**src/rtl/alu_defs.sv**
```systemverilog
// Shared ALU/multiplier constants: control codes, HI/LO selects and the
// multiplier FSM state encoding. The ALU control unit imports the same package.
package alu_defs;

   localparam int WIDTH = 32;

   localparam logic [5:0] CODE_MULTU     = 6'b011001;
   localparam logic [5:0] CODE_OPEN_HILO = 6'b111111;

   localparam logic [1:0] SEL_HI = 2'b01;
   localparam logic [1:0] SEL_LO = 2'b10;

   typedef enum logic [1:0] {
      S_IDLE = 2'd0,
      S_RUN  = 2'd1,
      S_DONE = 2'd2
   } state_t;

endpackage

```
**src/rtl/multu_hilo_unit_if.sv**
```systemverilog
// Bus between the ALU control unit (master) and the multiplier (slave).
// Handshake: the master pulses or holds signal = CODE_MULTU to start; the
// slave raises busy while iterating and done once the product is ready; the
// master then issues CODE_OPEN_HILO (or issued it early during busy) to
// commit, after which hilo_valid stays high and HI/LO are readable through
// sel_hilo. dbg_state exposes the FSM state for observation.
interface multu_hilo_unit_if
   import alu_defs::*;
#(
   parameter int WIDTH = 32
);
   logic [5:0]       signal;
   logic [WIDTH-1:0] src_a;
   logic [WIDTH-1:0] src_b;
   logic [1:0]       sel_hilo;
   logic [WIDTH-1:0] hilo_out;
   logic             busy;
   logic             done;
   logic             hilo_valid;
   state_t           dbg_state;

   modport master (
      output signal, src_a, src_b, sel_hilo,
      input  hilo_out, busy, done, hilo_valid, dbg_state
   );

   modport slave (
      input  signal, src_a, src_b, sel_hilo,
      output hilo_out, busy, done, hilo_valid, dbg_state
   );
endinterface

```
**src/rtl/multu_hilo_unit_hilo_reg.sv**
```systemverilog
// HI/LO register pair with a single 2*WIDTH write port and the sel_hilo
// read mux. Reads are combinational from the registers, so a read on the
// write edge still returns the old value.
module hilo_reg
   import alu_defs::*;
#(
   parameter int WIDTH = 32
) (
   input  logic               clk,
   input  logic               rst,
   input  logic               we_i,
   input  logic [2*WIDTH-1:0] wdata_i,
   input  logic [1:0]         sel_i,
   output logic [WIDTH-1:0]   rdata_o
);
   logic [WIDTH-1:0] hi_q;
   logic [WIDTH-1:0] lo_q;

   // HI/LO change only on reset or an explicit commit
   always_ff @(posedge clk) begin
      if (rst) begin
         hi_q <= '0;
         lo_q <= '0;
      end else if (we_i) begin
         hi_q <= wdata_i[2*WIDTH-1:WIDTH];
         lo_q <= wdata_i[WIDTH-1:0];
      end
   end

   // Read decode: unselected and 2'b11 both yield zero
   always_comb begin
      rdata_o = '0;
      case (sel_i)
         SEL_HI:  rdata_o = hi_q;
         SEL_LO:  rdata_o = lo_q;
         default: rdata_o = '0;
      endcase
   end
endmodule

```
**src/rtl/multu_hilo_unit.sv**
```systemverilog
// Sequential unsigned shift-add multiplier feeding the HI/LO pair.
// One iteration per clock in RUN; the product is committed to HI/LO only
// when the control unit sends OpenHiLo (now or earlier during RUN).
module multu_hilo_unit
   import alu_defs::*;
#(
   parameter int WIDTH = alu_defs::WIDTH,
   parameter int ITER  = WIDTH
) (
   input logic              clk,
   input logic              rst,
   multu_hilo_unit_if.slave bus
);
   localparam int CNT_W = $clog2(ITER);
   localparam int PW    = 2 * WIDTH;

   state_t           state_q;
   logic [PW-1:0]    product_q;
   logic [PW-1:0]    mcand_q;
   logic [WIDTH-1:0] mplier_q;
   logic [CNT_W-1:0] cnt_q;
   logic             open_pending_q;
   logic             hilo_valid_q;

   logic is_multu;
   logic is_open;
   logic commit;

   assign is_multu = (bus.signal == CODE_MULTU);
   assign is_open  = (bus.signal == CODE_OPEN_HILO);
   // A pending early OpenHiLo takes priority over a new MULTU in DONE
   assign commit   = (state_q == S_DONE) && (is_open || open_pending_q);

   // Multiplier FSM and datapath
   always_ff @(posedge clk) begin
      if (rst) begin
         state_q        <= S_IDLE;
         product_q      <= '0;
         mcand_q        <= '0;
         mplier_q       <= '0;
         cnt_q          <= '0;
         open_pending_q <= 1'b0;
         hilo_valid_q   <= 1'b0;
      end else begin
         case (state_q)
            S_IDLE: begin
               if (is_multu) begin
                  mcand_q        <= {{WIDTH{1'b0}}, bus.src_a};
                  mplier_q       <= bus.src_b;
                  product_q      <= '0;
                  cnt_q          <= '0;
                  open_pending_q <= 1'b0;
                  state_q        <= S_RUN;
               end
            end
            S_RUN: begin
               if (mplier_q[0]) product_q <= product_q + mcand_q;
               mcand_q  <= mcand_q << 1;
               mplier_q <= mplier_q >> 1;
               cnt_q    <= cnt_q + 1'b1;
               // Remember an early commit request; MULTU is ignored here
               if (is_open) open_pending_q <= 1'b1;
               if (cnt_q == CNT_W'(ITER - 1)) state_q <= S_DONE;
            end
            S_DONE: begin
               if (commit) begin
                  hilo_valid_q   <= 1'b1;
                  open_pending_q <= 1'b0;
                  state_q        <= S_IDLE;
               end else if (is_multu) begin
                  // Uncommitted product is dropped; start over with new operands
                  mcand_q        <= {{WIDTH{1'b0}}, bus.src_a};
                  mplier_q       <= bus.src_b;
                  product_q      <= '0;
                  cnt_q          <= '0;
                  open_pending_q <= 1'b0;
                  state_q        <= S_RUN;
               end
            end
            default: state_q <= S_IDLE;
         endcase
      end
   end

   hilo_reg #(.WIDTH(WIDTH)) u_hilo_reg (
      .clk     (clk),
      .rst     (rst),
      .we_i    (commit),
      .wdata_i (product_q),
      .sel_i   (bus.sel_hilo),
      .rdata_o (bus.hilo_out)
   );

   assign bus.busy       = (state_q == S_RUN);
   assign bus.done       = (state_q == S_DONE);
   assign bus.hilo_valid = hilo_valid_q;
   assign bus.dbg_state  = state_q;
endmodule

```
**src/flat_wrapper.sv**
```systemverilog
// flat-port wrapper written by rule: the top's interface ports become plain ports
module multu_hilo_unit_flat import alu_defs::*;
#(
   parameter int WIDTH = alu_defs::WIDTH,
   parameter int ITER  = WIDTH
)
  (clk, rst, bus_signal, bus_src_a, bus_src_b, bus_sel_hilo, bus_hilo_out, bus_busy, bus_done, bus_hilo_valid, bus_dbg_state);
  multu_hilo_unit_if #(.WIDTH(WIDTH)) bus_i ();
  input logic clk;
  input logic rst;
  input wire logic [$bits(bus_i.signal)-1:0] bus_signal;
  input wire logic [$bits(bus_i.src_a)-1:0] bus_src_a;
  input wire logic [$bits(bus_i.src_b)-1:0] bus_src_b;
  input wire logic [$bits(bus_i.sel_hilo)-1:0] bus_sel_hilo;
  output wire logic [$bits(bus_i.hilo_out)-1:0] bus_hilo_out;
  output wire logic [$bits(bus_i.busy)-1:0] bus_busy;
  output wire logic [$bits(bus_i.done)-1:0] bus_done;
  output wire logic [$bits(bus_i.hilo_valid)-1:0] bus_hilo_valid;
  output wire logic [$bits(bus_i.dbg_state)-1:0] bus_dbg_state;
  assign bus_i.signal = bus_signal;
  assign bus_i.src_a = bus_src_a;
  assign bus_i.src_b = bus_src_b;
  assign bus_i.sel_hilo = bus_sel_hilo;
  assign bus_hilo_out = bus_i.hilo_out;
  assign bus_busy = bus_i.busy;
  assign bus_done = bus_i.done;
  assign bus_hilo_valid = bus_i.hilo_valid;
  assign bus_dbg_state = bus_i.dbg_state;
  multu_hilo_unit #(.WIDTH(WIDTH), .ITER(ITER)) u_core (.clk(clk), .rst(rst), .bus(bus_i));
endmodule
```
**config.mk**
```make
export PLATFORM = ihp-sg13g2
export DESIGN_NAME = multu_hilo_unit_flat
export DESIGN_NICKNAME = d
export VERILOG_FILES = /design/src/rtl/alu_defs.sv /design/src/rtl/multu_hilo_unit_if.sv /design/src/rtl/multu_hilo_unit_hilo_reg.sv /design/src/rtl/multu_hilo_unit.sv /design/src/flat_wrapper.sv
export SDC_FILE = /design/constraint.sdc
export NUM_CORES = 1
export LEC_CHECK = 0
export BUFFER_PORTS_ARGS = -buffer_cell sg13g2_buf_2
export CAP_MARGIN = 20
export CORE_MARGIN = 22
export CORE_UTILIZATION = 40
export CTS_BUF_LIST = sg13g2_buf_4
export DETAILED_ROUTE_END_ITERATION = 6
export SKIP_CTS_REPAIR_TIMING = 1
export SYNTH_ARGS = -nofsm -noshare
export SYNTH_HDL_FRONTEND = slang
export SYNTH_SLANG_ARGS = --single-unit
```
**constraint.sdc**
```tcl
create_clock -name clk -period 2.8 [get_ports clk]
set_clock_uncertainty 0.1 [all_clocks]
set_input_delay 0.14 -clock clk [delete_from_list [all_inputs] [get_ports clk]]
set_output_delay 0.14 -clock clk [all_outputs]
set_load 0.005 [all_outputs]
```
==> impl_metrics.env, run 1 <==
export IMPL_status="finished clean"
export IMPL_min_to="u_core.open_pending_q$_SDFFE_PP0P_"
export IMPL_area_delta_synth_final_pct=14.7
export IMPL_cp_end_kind="flip-flop"
export IMPL_crit_start="u_core.mcand_q[1]$_SDFFE_PP0P_"
export IMPL_totalWireLength_mm=63.7
export IMPL_mostFrequentLayoutCell="nand2_1"
export IMPL_final_util=0.466
export IMPL_r2r_cells=15
export IMPL_layout_common_cells="371 x nand2_1, 338 x a21oi_1, 233 x dfrbpq_1, 233 x tiehi, 224 x buf_1"
export IMPL_grt_use_total=0.0826
export IMPL_initial_core_util=0.406
export IMPL_reg2reg_setup_slack_ns=0.15
export IMPL_cp_required_ns=2.99
export IMPL_p_total_uw=6410
export IMPL_yosysSeqAreaShare=0.396
export IMPL_ios=111
export IMPL_period_needed_ns=2.65
export IMPL_drive_gt1_frac=0.0783
export IMPL_hold_path_startpoint="bus_signal[1]"
export IMPL_antenna_found_initial=0
export IMPL_row_count=70
export IMPL_p_per_area_nw_per_um2=194
export IMPL_taps=0
export IMPL_numPortBuffers=110
export IMPL_fin_nets=2685
export IMPL_yosysWarnings=1
export IMPL_synthDistinctLibCells=34
export IMPL_fin_setup_tns_ns=0
export IMPL_setup_viol=0
export IMPL_final_cell_area_sq_um=33100
export IMPL_ant_nets=0
export IMPL_post_drt_via_cell_ratio=5.90
export IMPL_cts_sinks=233
export IMPL_grt_max_degree=9
export IMPL_cts_buffers=53
export IMPL_vias=15600
export IMPL_clk_latency_ns=0.41
export IMPL_post_drt_wl_per_cell_um=24.1
export IMPL_max_cap_viol_count=0
export IMPL_finalMaxSlewViolations=0
export IMPL_drt_iter0_drc=788
export IMPL_syn_avg_cell_area_sq_um=13.2
export IMPL_crit_type="reg2reg"
export IMPL_max_freq_mhz=377
export IMPL_timing_rr_start="u_core.mcand_q[1]$_SDFFE_PP0P_"
export IMPL_placed_cell_area_sq_um=31000
export IMPL_gp_congestion=0.538
export IMPL_period_share=0.946
export IMPL_worst_pin_slew_ns=0.430
export IMPL_die_w_um=313
export IMPL_core_sq_um=71000
export IMPL_worstHoldPathCells=5
export IMPL_n_fill_cell=4357
export IMPL_netlist_area_sq_um=28800
export IMPL_first_global_vias=15100
export IMPL_cts_root_buf="buf_4"
export IMPL_yosys_register_bits=233
export IMPL_post_route_drc_count=0
export IMPL_diodes=0
export IMPL_r2r_end="u_core.product_q[61]$_SDFFE_PP0P_"
export IMPL_fp_dieArea_sq_um=97700
export IMPL_htreeDepth=3
export IMPL_die_y_um=313
export IMPL_p_leak_uw=2.48
export IMPL_cts_clk_slew_worst_paths_ns=0.05
export IMPL_hold_path_class="in2reg"
export IMPL_hpwl_mm=50.4
export IMPL_drv_fanout=0
export IMPL_grt_pass1_wl_mm=97.9
export IMPL_path_max_fanout=5
export IMPL_clockBufferDepth=3
export IMPL_drt_first_pass_iters=5
export IMPL_cp_arrival_ns=2.84
export IMPL_cts_tree="built"
export IMPL_synth_cells=2187
export IMPL_ir_drop_v=0.00347
export IMPL_relSlewSlack=0.829
export IMPL_gr_total_overflow=0
export IMPL_start_kind="flip-flop"
export IMPL_hold_viol=0
## per-layer routing
| layer | track usage | wire length, um |
|---|---|---|
| Metal2 | 0.199 | 32500 |
| Metal3 | 0.136 | 28800 |
| Metal4 | 0.00210 | 2340 |
| Metal5 | 0 | 2 |
## worst max-delay path, cell delays in order (launching register included)
cell and delay [ns]:
dfrbpq_1 0.23, a22oi_1 0.14, o21ai_1 0.15, a221oi_1 0.24, o21ai_1 0.12, a221oi_1 0.17, buf_2 0.13, a221oi_1 0.08
buf_2 0.11, a21o_1 0.17, a21o_1 0.13, a221oi_1 0.24, nor4_2 0.11, nor4_2 0.17, mux2_1 0.19, a21oi_1 0.06
## synth_stat cells
| cell type | count | share of area |
|---|---|---|
| a21o_1 | 56 | 0.025 |
| a21oi_1 | 338 | 0.11 |
| a21oi_2 | 5 | 0.0025 |
| a221oi_1 | 35 | 0.018 |
| a22oi_1 | 68 | 0.026 |
| and2_1 | 32 | 0.010 |
| and3_1 | 8 | 0.0035 |
| and4_1 | 3 | 0.0015 |
| buf_1 | 183 | 0.046 |
| buf_2 | 74 | 0.023 |
| buf_4 | 16 | 0.0081 |
| buf_8 | 2 | 0.0016 |
| dfrbpq_1 | 233 | 0.40 |
| inv_1 | 88 | 0.017 |
| mux2_1 | 1 | 0.00063 |
| nand2_1 | 371 | 0.093 |
| nand2_2 | 2 | 0.00075 |
| nand2b_1 | 23 | 0.0072 |
| nand3_1 | 87 | 0.027 |
| nand3b_1 | 16 | 0.0070 |
| nand4_1 | 20 | 0.0075 |
| nor2_1 | 215 | 0.054 |
| nor2_2 | 1 | 0.00038 |
| nor2b_1 | 5 | 0.0016 |
| nor3_1 | 51 | 0.016 |
| nor4_1 | 13 | 0.0049 |
| nor4_2 | 6 | 0.0045 |
| o21ai_1 | 114 | 0.036 |
| or2_1 | 25 | 0.0079 |
| or3_1 | 4 | 0.0018 |
| or4_1 | 3 | 0.0015 |
| tiehi | 1 | 0.00025 |
| xnor2_1 | 43 | 0.022 |
| xor2_1 | 45 | 0.023 |
## cell families (layout without fill, tap and decap cells)
family / Yosys count / count (layout) / synth area share
other cells: 1 / 233 / 0.000252
buf+inv: 363 / 587 / 0.0956
compound gates: 616 / 616 / 0.213
flops: 233 / 233 / 0.396
xor+xnor: 88 / 88 / 0.0443
mux: 1 / 1 / 0.000629
simple gates: 885 / 885 / 0.251
## worst max path at each step
| stage | slack [ns] | endpoint | depth (start not counted) |
|---|---|---|---|
| 2_1_floorplan | 0.36 | u_core.product_q[61]$_SDFFE_PP0P_ | 19 |
| 3_3_place_gp | 0.14 | u_core.product_q[61]$_SDFFE_PP0P_ | 13 |
| 3_5_place_dp | 0.10 | u_core.product_q[61]$_SDFFE_PP0P_ | 13 |
| 4_1_cts | 0.09 | u_core.product_q[61]$_SDFFE_PP0P_ | 13 |
| 5_1_grt | -0.01 | u_core.product_q[61]$_SDFFE_PP0P_ | 15 |
| 6_report | 0.15 | u_core.product_q[61]$_SDFFE_PP0P_ | 15 |
## final cells by class
cell class / instances / area, sq um / share of cell area
flip-flops and latches: 233 / 11400 / 0.345
tie cells: 233 / 1690 / 0.0511
clock inverters: 30 / 194 / 0.00586
multi-input cells: 1590 / 14700 / 0.443
inverters: 88 / 479 / 0.0145
repair buffers: 412 / 3830 / 0.116
clock buffers: 57 / 827 / 0.0250
## registers in the layout, indices dropped and copies added (netlist names)
signal,cells
u_core.mcand_q,64
u_core.product_q,64
u_core.mplier_q,32
u_core.u_hilo_reg.hi_q,32
u_core.u_hilo_reg.lo_q,32
u_core.cnt_q,5
u_core.bus.dbg_state,2
u_core.bus.hilo_valid,1
u_core.open_pending_q,1
## stage by stage
step | setup slack, ns | cells | hold WS [ns]
final | 0.150 | 2643 | 0.0333
after global routing | -0.0102 | 2643 | 0.0215
after CTS | 0.0850 | 2576 | -0.155
after detailed placement | 0.104 | 2489 | 0.191
after global placement | 0.142 | 2489 | 0.183
after floorplan | 0.365 | 2419 | 0.178
## power by group
group          switching (uW)  internal (uW)
Combinational             128           98.1
Sequential               4.40           4490
Clock                     893            791
Total                    1030           5380
(Power assumes the default switching activity.)
==> run 2, diff against run 1 <==
Settings changed: ABC_AREA set to 1.
==> run 2 against run 1 <==
  * The flow now finishes with violations (negative setup slack)
  * Sequential power about the same
  * Cell area decreased by 8.0%
  * Die area is 13% lower
  * Flip-flop and latch count unchanged
  * Via count down 16%
  * Clock power about the same
  * Hold slack better by 0.058 ns
  * Critical path type unchanged
  * Critical endpoint is now u_core.product_q[56]$_SDFFE_PP0P_
  * Largest power group unchanged
==> impl_metrics.env, run 2 <==
export IMPL_antenna_found_initial=0
export IMPL_yosys_area_top_type_share=0.463
export IMPL_die_y_um=292
export IMPL_cts_tree="built"
export IMPL_cp_end_kind="flip-flop"
export IMPL_cp_slowest_stage_delay_ns=0.20
export IMPL_crit_start="u_core.mcand_q[1]$_SDFFE_PP0P_"
export IMPL_die_w_um=292
export IMPL_mostFrequentLayoutCell="a21oi_1"
export IMPL_dp_cells=2260
export IMPL_post_route_drc_count=0
export IMPL_diodes=0
export IMPL_start_kind="flip-flop"
export IMPL_fin_setup_tns_ns=-1.01
export IMPL_timing_rr_start="u_core.mcand_q[1]$_SDFFE_PP0P_"
export IMPL_area_delta_synth_final_pct=23.6
export IMPL_totalWireLength_mm=52.7
export IMPL_cts_root_buf="buf_4"
export IMPL_gr_total_overflow=0
export IMPL_relSlewSlack=0.793
export IMPL_yosysSeqAreaShare=0.463
export IMPL_drive_gt1_frac=0.112
export IMPL_synth_cells=1814
export IMPL_synth_common_cells="337 x a21oi_1, 279 x nand2_1, 233 x dfrbpq_1"
export IMPL_ys_top_cells_by_area="dfrbpq_1 46%, a21oi_1 12%, nand2_1 8.2%"
export IMPL_cts_buffers=54
export IMPL_max_freq_mhz=338
export IMPL_crit_path_top_delay_cell="dfrbpq_2"
export IMPL_yosys_register_bits=233
export IMPL_setup_viol=10
export IMPL_reg2reg_setup_slack_ns=-0.16
export IMPL_fp_dieArea_sq_um=85400
export IMPL_vias=13100
export IMPL_syn_avg_cell_area_sq_um=13.6
export IMPL_hold_path_class="in2reg"
export IMPL_period_share=1.06
export IMPL_violations="negative setup slack"
export IMPL_max_cap_viol_count=0
export IMPL_p_per_area_nw_per_um2=214
export IMPL_drt_first_pass_iters=4
export IMPL_hold_path_startpoint="bus_signal[1]"
export IMPL_netlist_area_sq_um=24700
export IMPL_grt_max_degree=9
export IMPL_cp_arrival_ns=3.14
export IMPL_reg_top3="u_core.mcand_q (64), u_core.product_q (64)"
export IMPL_p_total_uw=6500
export IMPL_clockBufferDepth=3
export IMPL_finalMaxSlewViolations=0
export IMPL_first_global_vias=12800
export IMPL_synthDistinctLibCells=29
export IMPL_yosysWarnings=1
export IMPL_crit_top_cell="nand2_2"
export IMPL_crit_type="reg2reg"
export IMPL_worst_pin_slew_ns=0.520
export IMPL_rsz0062_at_grt="true"
export IMPL_initial_core_util=0.404
export IMPL_post_drt_wl_per_cell_um=21.6
export IMPL_grt_use_total=0.0776
export IMPL_gp_congestion=0.516
export IMPL_hpwl_mm=41.4
export IMPL_clk_latency_ns=0.41
export IMPL_numPortBuffers=110
export IMPL_htreeDepth=3
export IMPL_synth_top_area_cell="dfrbpq_1"
export IMPL_drv_fanout=0
export IMPL_setup_slack_ns=-0.162
export IMPL_taps=0
export IMPL_cts_clk_slew_worst_paths_ns=0.05
export IMPL_fin_nets=2480
export IMPL_cts_sinks=233
export IMPL_path_max_fanout=4
export IMPL_cp_required_ns=2.98
export IMPL_ir_drop_v=0.00463
export IMPL_synth_most_common_cell="a21oi_1"
export IMPL_drt_iter0_drc=608
export IMPL_p_leak_uw=2.03
export IMPL_layout_common_cells="334 x a21oi_1, 250 x nand2_1, 233 x tiehi"
export IMPL_ios=111
export IMPL_period_needed_ns=2.96
export IMPL_post_drt_via_cell_ratio=5.39
export IMPL_core_sq_um=61000
export IMPL_ant_nets=0
export IMPL_hold_viol=0
export IMPL_status="finished, violations left"
export IMPL_grt_pass1_wl_mm=79.3
export IMPL_synth_flop_cell="dfrbpq_1"
export IMPL_post_layout_nonfiller_instances=2438
export IMPL_row_count=65
[run 2: cell types whose count changed after synthesis, moves of 39 or more]
cell	before	now
nand3_1	87	38
buf_1	183	89
a21o_1	56	12
nand2_1	371	279
nor2b_1	5	87
o21ai_1	114	183
inv_1	88	192
buf_2	74	1
nor3_1	51	12
[run 2: report_power, final]
part	total (uW)	switching, uW	internal, uW
sequential	4530	12.5	4520
clock	1670	876	790
combinational	304	169	134
total	6500	1060	5440
[run 2: cell families (layout without fill, tap and decap cells)]
group           after synthesis  in the layout  share of synthesized area
other cells                   1            233                   0.000294
xor+xnor                     40             40                     0.0236
compound gates              573            573                      0.217
simple gates                678            678                      0.221
flops                       233            233                      0.463
buf+inv                     289            681                     0.0757
[run 2: final timing paths]
kind	to	cells after the start
hold reg to reg	u_core.cnt_q[3]$_SDFFE_PP0P_	2
hold / removal	u_core.bus.dbg_state[1]$_SDFFE_PP0P_	5
setup / recovery	u_core.product_q[56]$_SDFFE_PP0P_	38
setup reg to reg	u_core.product_q[56]$_SDFFE_PP0P_	38
[run 2: per-stage QoR]
stage	cell area (sq um)	hold WS, ns	utilization	setup slack (ns)
6_report	30500	0.0911	0.500	-0.162
5_1_grt	30500	0.0910	0.500	-0.459
4_1_cts	29000	-0.185	0.476	-0.234
3_5_place_dp	28000	0.176	0.459	-0.211
3_3_place_gp	28000	0.174	0.459	-0.167
2_1_floorplan	26300	0.155	-	0.0557
[run 2: critical path, delay by kind of cell (launching register included)]
| kind | cells | cell delay (ns) |
|---|---|---|
| buf+inv | 1 | 0.08 |
| simple gates | 33 | 2.00 |
| xor+xnor | 1 | 0.09 |
| compound gates | 3 | 0.38 |
| flops | 1 | 0.20 |
[run 2: layout make-up]
class / instances / area [sq um]
clock inverter: 31 / 194
fill: 3670 / 30500
sequential: 233 / 11400
multi-input combinational: 1291 / 11500
tie: 233 / 1690
timing repair buffer: 401 / 3800
inverter: 192 / 1050
clock buffer: 57 / 827
[run 2: per-layer routing]
metal   up-vias  GRT usage  wire [um]
Metal3      251      0.124      22200
Metal4        2   0.000658       1650
Metal1     7100          -          -
Metal5        -          0          1
Metal2     5779      0.193      28800
==> run 3, diff against run 2 <==
==> constraint.sdc (replaced) <==
create_clock -name clk -period 3.4 [get_ports clk]
set_clock_uncertainty 0.1 [all_clocks]
set_input_delay 0.17 -clock clk [delete_from_list [all_inputs] [get_ports clk]]
set_output_delay 0.17 -clock clk [all_outputs]
set_load 0.05 [all_outputs]
==> run 3 against run 2 <==
  * The run now ends clean
  * Setup slack better by 0.48 ns
  * Cell area down 2.4%
  * Highest routed layer is now Metal4
  * Total power fell by 18%
  * Non-clock buffer count decreased by 70
  * Sequential share of layout area grew 0.93 points
  * Critical endpoint is now u_core.product_q[61]$_SDFFE_PP0P_
  * First-iteration DRC count is 7.6% higher
  * Wire length down 4.3%
==> impl_metrics.env, run 3 (same netlist as run 2, synthesis figures left out) <==
export IMPL_worstHoldPathCells=5
export IMPL_numPortBuffers=110
export IMPL_grt_pass1_wl_mm=77.7
export IMPL_min_to="u_core.bus.dbg_state[1]$_SDFFE_PP0P_"
export IMPL_r2r_end="u_core.product_q[61]$_SDFFE_PP0P_"
export IMPL_n_fill_cell=3699
export IMPL_cts_buffers=51
export IMPL_drive_gt1_frac=0.0958
export IMPL_ant_nets=0
export IMPL_cts_tree="built"
export IMPL_cp_end_kind="flip-flop"
export IMPL_clk_latency_ns=0.39
export IMPL_cts_root_buf="buf_4"
export IMPL_max_cap_viol_count=0
export IMPL_crit_path_top_delay_cell="dfrbpq_2"
export IMPL_path_max_fanout=4
export IMPL_gp_congestion=0.517
export IMPL_hold_path_class="in2reg"
export IMPL_grt_max_degree=9
export IMPL_p_leak_uw=2.06
export IMPL_die_y_um=292
export IMPL_cts_sinks=233
export IMPL_max_freq_mhz=324
export IMPL_totalWireLength_mm=50.4
export IMPL_ir_drop_v=0.00563
export IMPL_start_kind="flip-flop"
export IMPL_hold_viol=0
export IMPL_crit_buf_inv=0
export IMPL_reg2reg_setup_slack_ns=0.32
export IMPL_status="finished clean"
export IMPL_post_drt_wl_per_cell_um=21.4
export IMPL_core_sq_um=61000
export IMPL_clockBufferDepth=3
export IMPL_diodes=0
export IMPL_hpwl_mm=40.1
export IMPL_htreeDepth=3
export IMPL_die_w_um=292
export IMPL_drv_fanout=0
export IMPL_period_share=0.907
export IMPL_cp_required_ns=3.56
export IMPL_relSlewSlack=0.798
export IMPL_grt_use_total=0.0755
export IMPL_setup_slack_ns=0.315
export IMPL_period_needed_ns=3.08
export IMPL_fin_nets=2407
export IMPL_setup_viol=0
export IMPL_layout_common_cells="337 x a21oi_1, 273 x nand2_1, 233 x tiehi"
export IMPL_first_global_vias=12500
export IMPL_timing_rr_start="u_core.mcand_q[1]$_SDFFE_PP0P_"
export IMPL_r2r_cells=39
export IMPL_taps=0
export IMPL_drt_iter0_drc=654
export IMPL_post_route_drc_count=0
export IMPL_dp_cells=2198
export IMPL_initial_core_util=0.404
export IMPL_crit_top_cell="nand2_2"
export IMPL_hold_path_startpoint="bus_signal[2]"
export IMPL_finalMaxSlewViolations=0
export IMPL_post_layout_nonfiller_instances=2359
export IMPL_antenna_found_initial=0
export IMPL_cp_slowest_stage_delay_ns=0.21
export IMPL_cts_clk_slew_worst_paths_ns=0.05
export IMPL_pre_cts_slack_ns=0.152
export IMPL_mostFrequentLayoutCell="a21oi_1"
export IMPL_ios=111
export IMPL_vias=12800
export IMPL_worst_pin_slew_ns=0.506
export IMPL_cpLargestDelayFamily="simple AND/OR/NAND/NOR gates"
export IMPL_fp_dieArea_sq_um=85400
export IMPL_p_per_area_nw_per_um2=179
export IMPL_crit_type="reg2reg"
export IMPL_area_delta_synth_final_pct=20.6
export IMPL_drt_first_pass_iters=4
export IMPL_row_count=65
export IMPL_post_drt_via_cell_ratio=5.44
export IMPL_cp_arrival_ns=3.24
export IMPL_gr_total_overflow=0
export IMPL_reg_top3="u_core.mcand_q (64), u_core.product_q (64)"
## run 3: cell types whose count changed in the layout (fill, tap and decap cells not counted), moves of 2 or more
cell	delta
a21oi_2	-3
buf_1	-50
nand2_2	-23
nand2_1	+23
a21oi_1	+3
buf_2	-16
inv_2	-2
dlygate4sd3_1	-2
inv_1	-6
## run 3: layer usage
metal,GRT usage,wire length (um),up-vias,part of all wire
Metal5,0,0,-,0
Metal4,0.000101,1570,0,0.031
Metal3,0.122,21500,228,0.43
Metal1,-,-,6970,-
Metal2,0.186,27300,5630,0.54
## run 3: worst max path at each step
stage | start | to | cells past startpoint
final | u_core.mcand_q[1]$_SDFFE_PP0P_ | u_core.product_q[61]$_SDFFE_PP0P_ | 39
after detailed placement | u_core.product_q[1]$_SDFFE_PP0P_ | u_core.product_q[61]$_SDFFE_PP0P_ | 39
after global routing | u_core.mcand_q[1]$_SDFFE_PP0P_ | u_core.product_q[61]$_SDFFE_PP0P_ | 39
after global placement | u_core.mcand_q[1]$_SDFFE_PP0P_ | u_core.product_q[63]$_SDFFE_PP0P_ | 39
after CTS | u_core.product_q[1]$_SDFFE_PP0P_ | u_core.product_q[61]$_SDFFE_PP0P_ | 39
after floorplan | u_core.mcand_q[0]$_SDFFE_PP0P_ | u_core.product_q[56]$_SDFFE_PP0P_ | 37
## run 3: stage by stage
stage	instance area [sq um]	hold WS, ns	TNS (ns)	power [uW]	utilization
after floorplan	26300	0.165	0	3910	-
after global placement	27500	0.174	0	3970	0.451
after detailed placement	27500	0.176	0	3980	0.451
after CTS	28500	-0.156	0	5280	0.467
after global routing	29700	0.0603	-0.0184	5470	0.488
final	29700	0.0995	0	5310	0.488
## run 3: power breakdown
| group | switching (uW) | internal [uW] | total [uW] |
|---|---|---|---|
| combinational | 137 | 108 | 245 |
| sequential | 10.6 | 3720 | 3730 |
| clock | 690 | 639 | 1330 |
## run 3: tightest hold or removal path: stages
cell and delay [ns]:
buf_2 0.06, nor4_1 0.05, nor3_1 0.10, nor2_1 0.05
nor3_1 0.09
## run 3: layout make-up
type	count	area (sq um)	share of cell area
Clock buffer	57	827	0.0278
Clock inverter	22	136	0.00458
Inverter	192	1050	0.0352
Multi-Input combinational cell	1291	11400	0.383
Sequential cell	233	11400	0.384
Tie cell	233	1690	0.0569
Timing Repair Buffer	331	3220	0.108
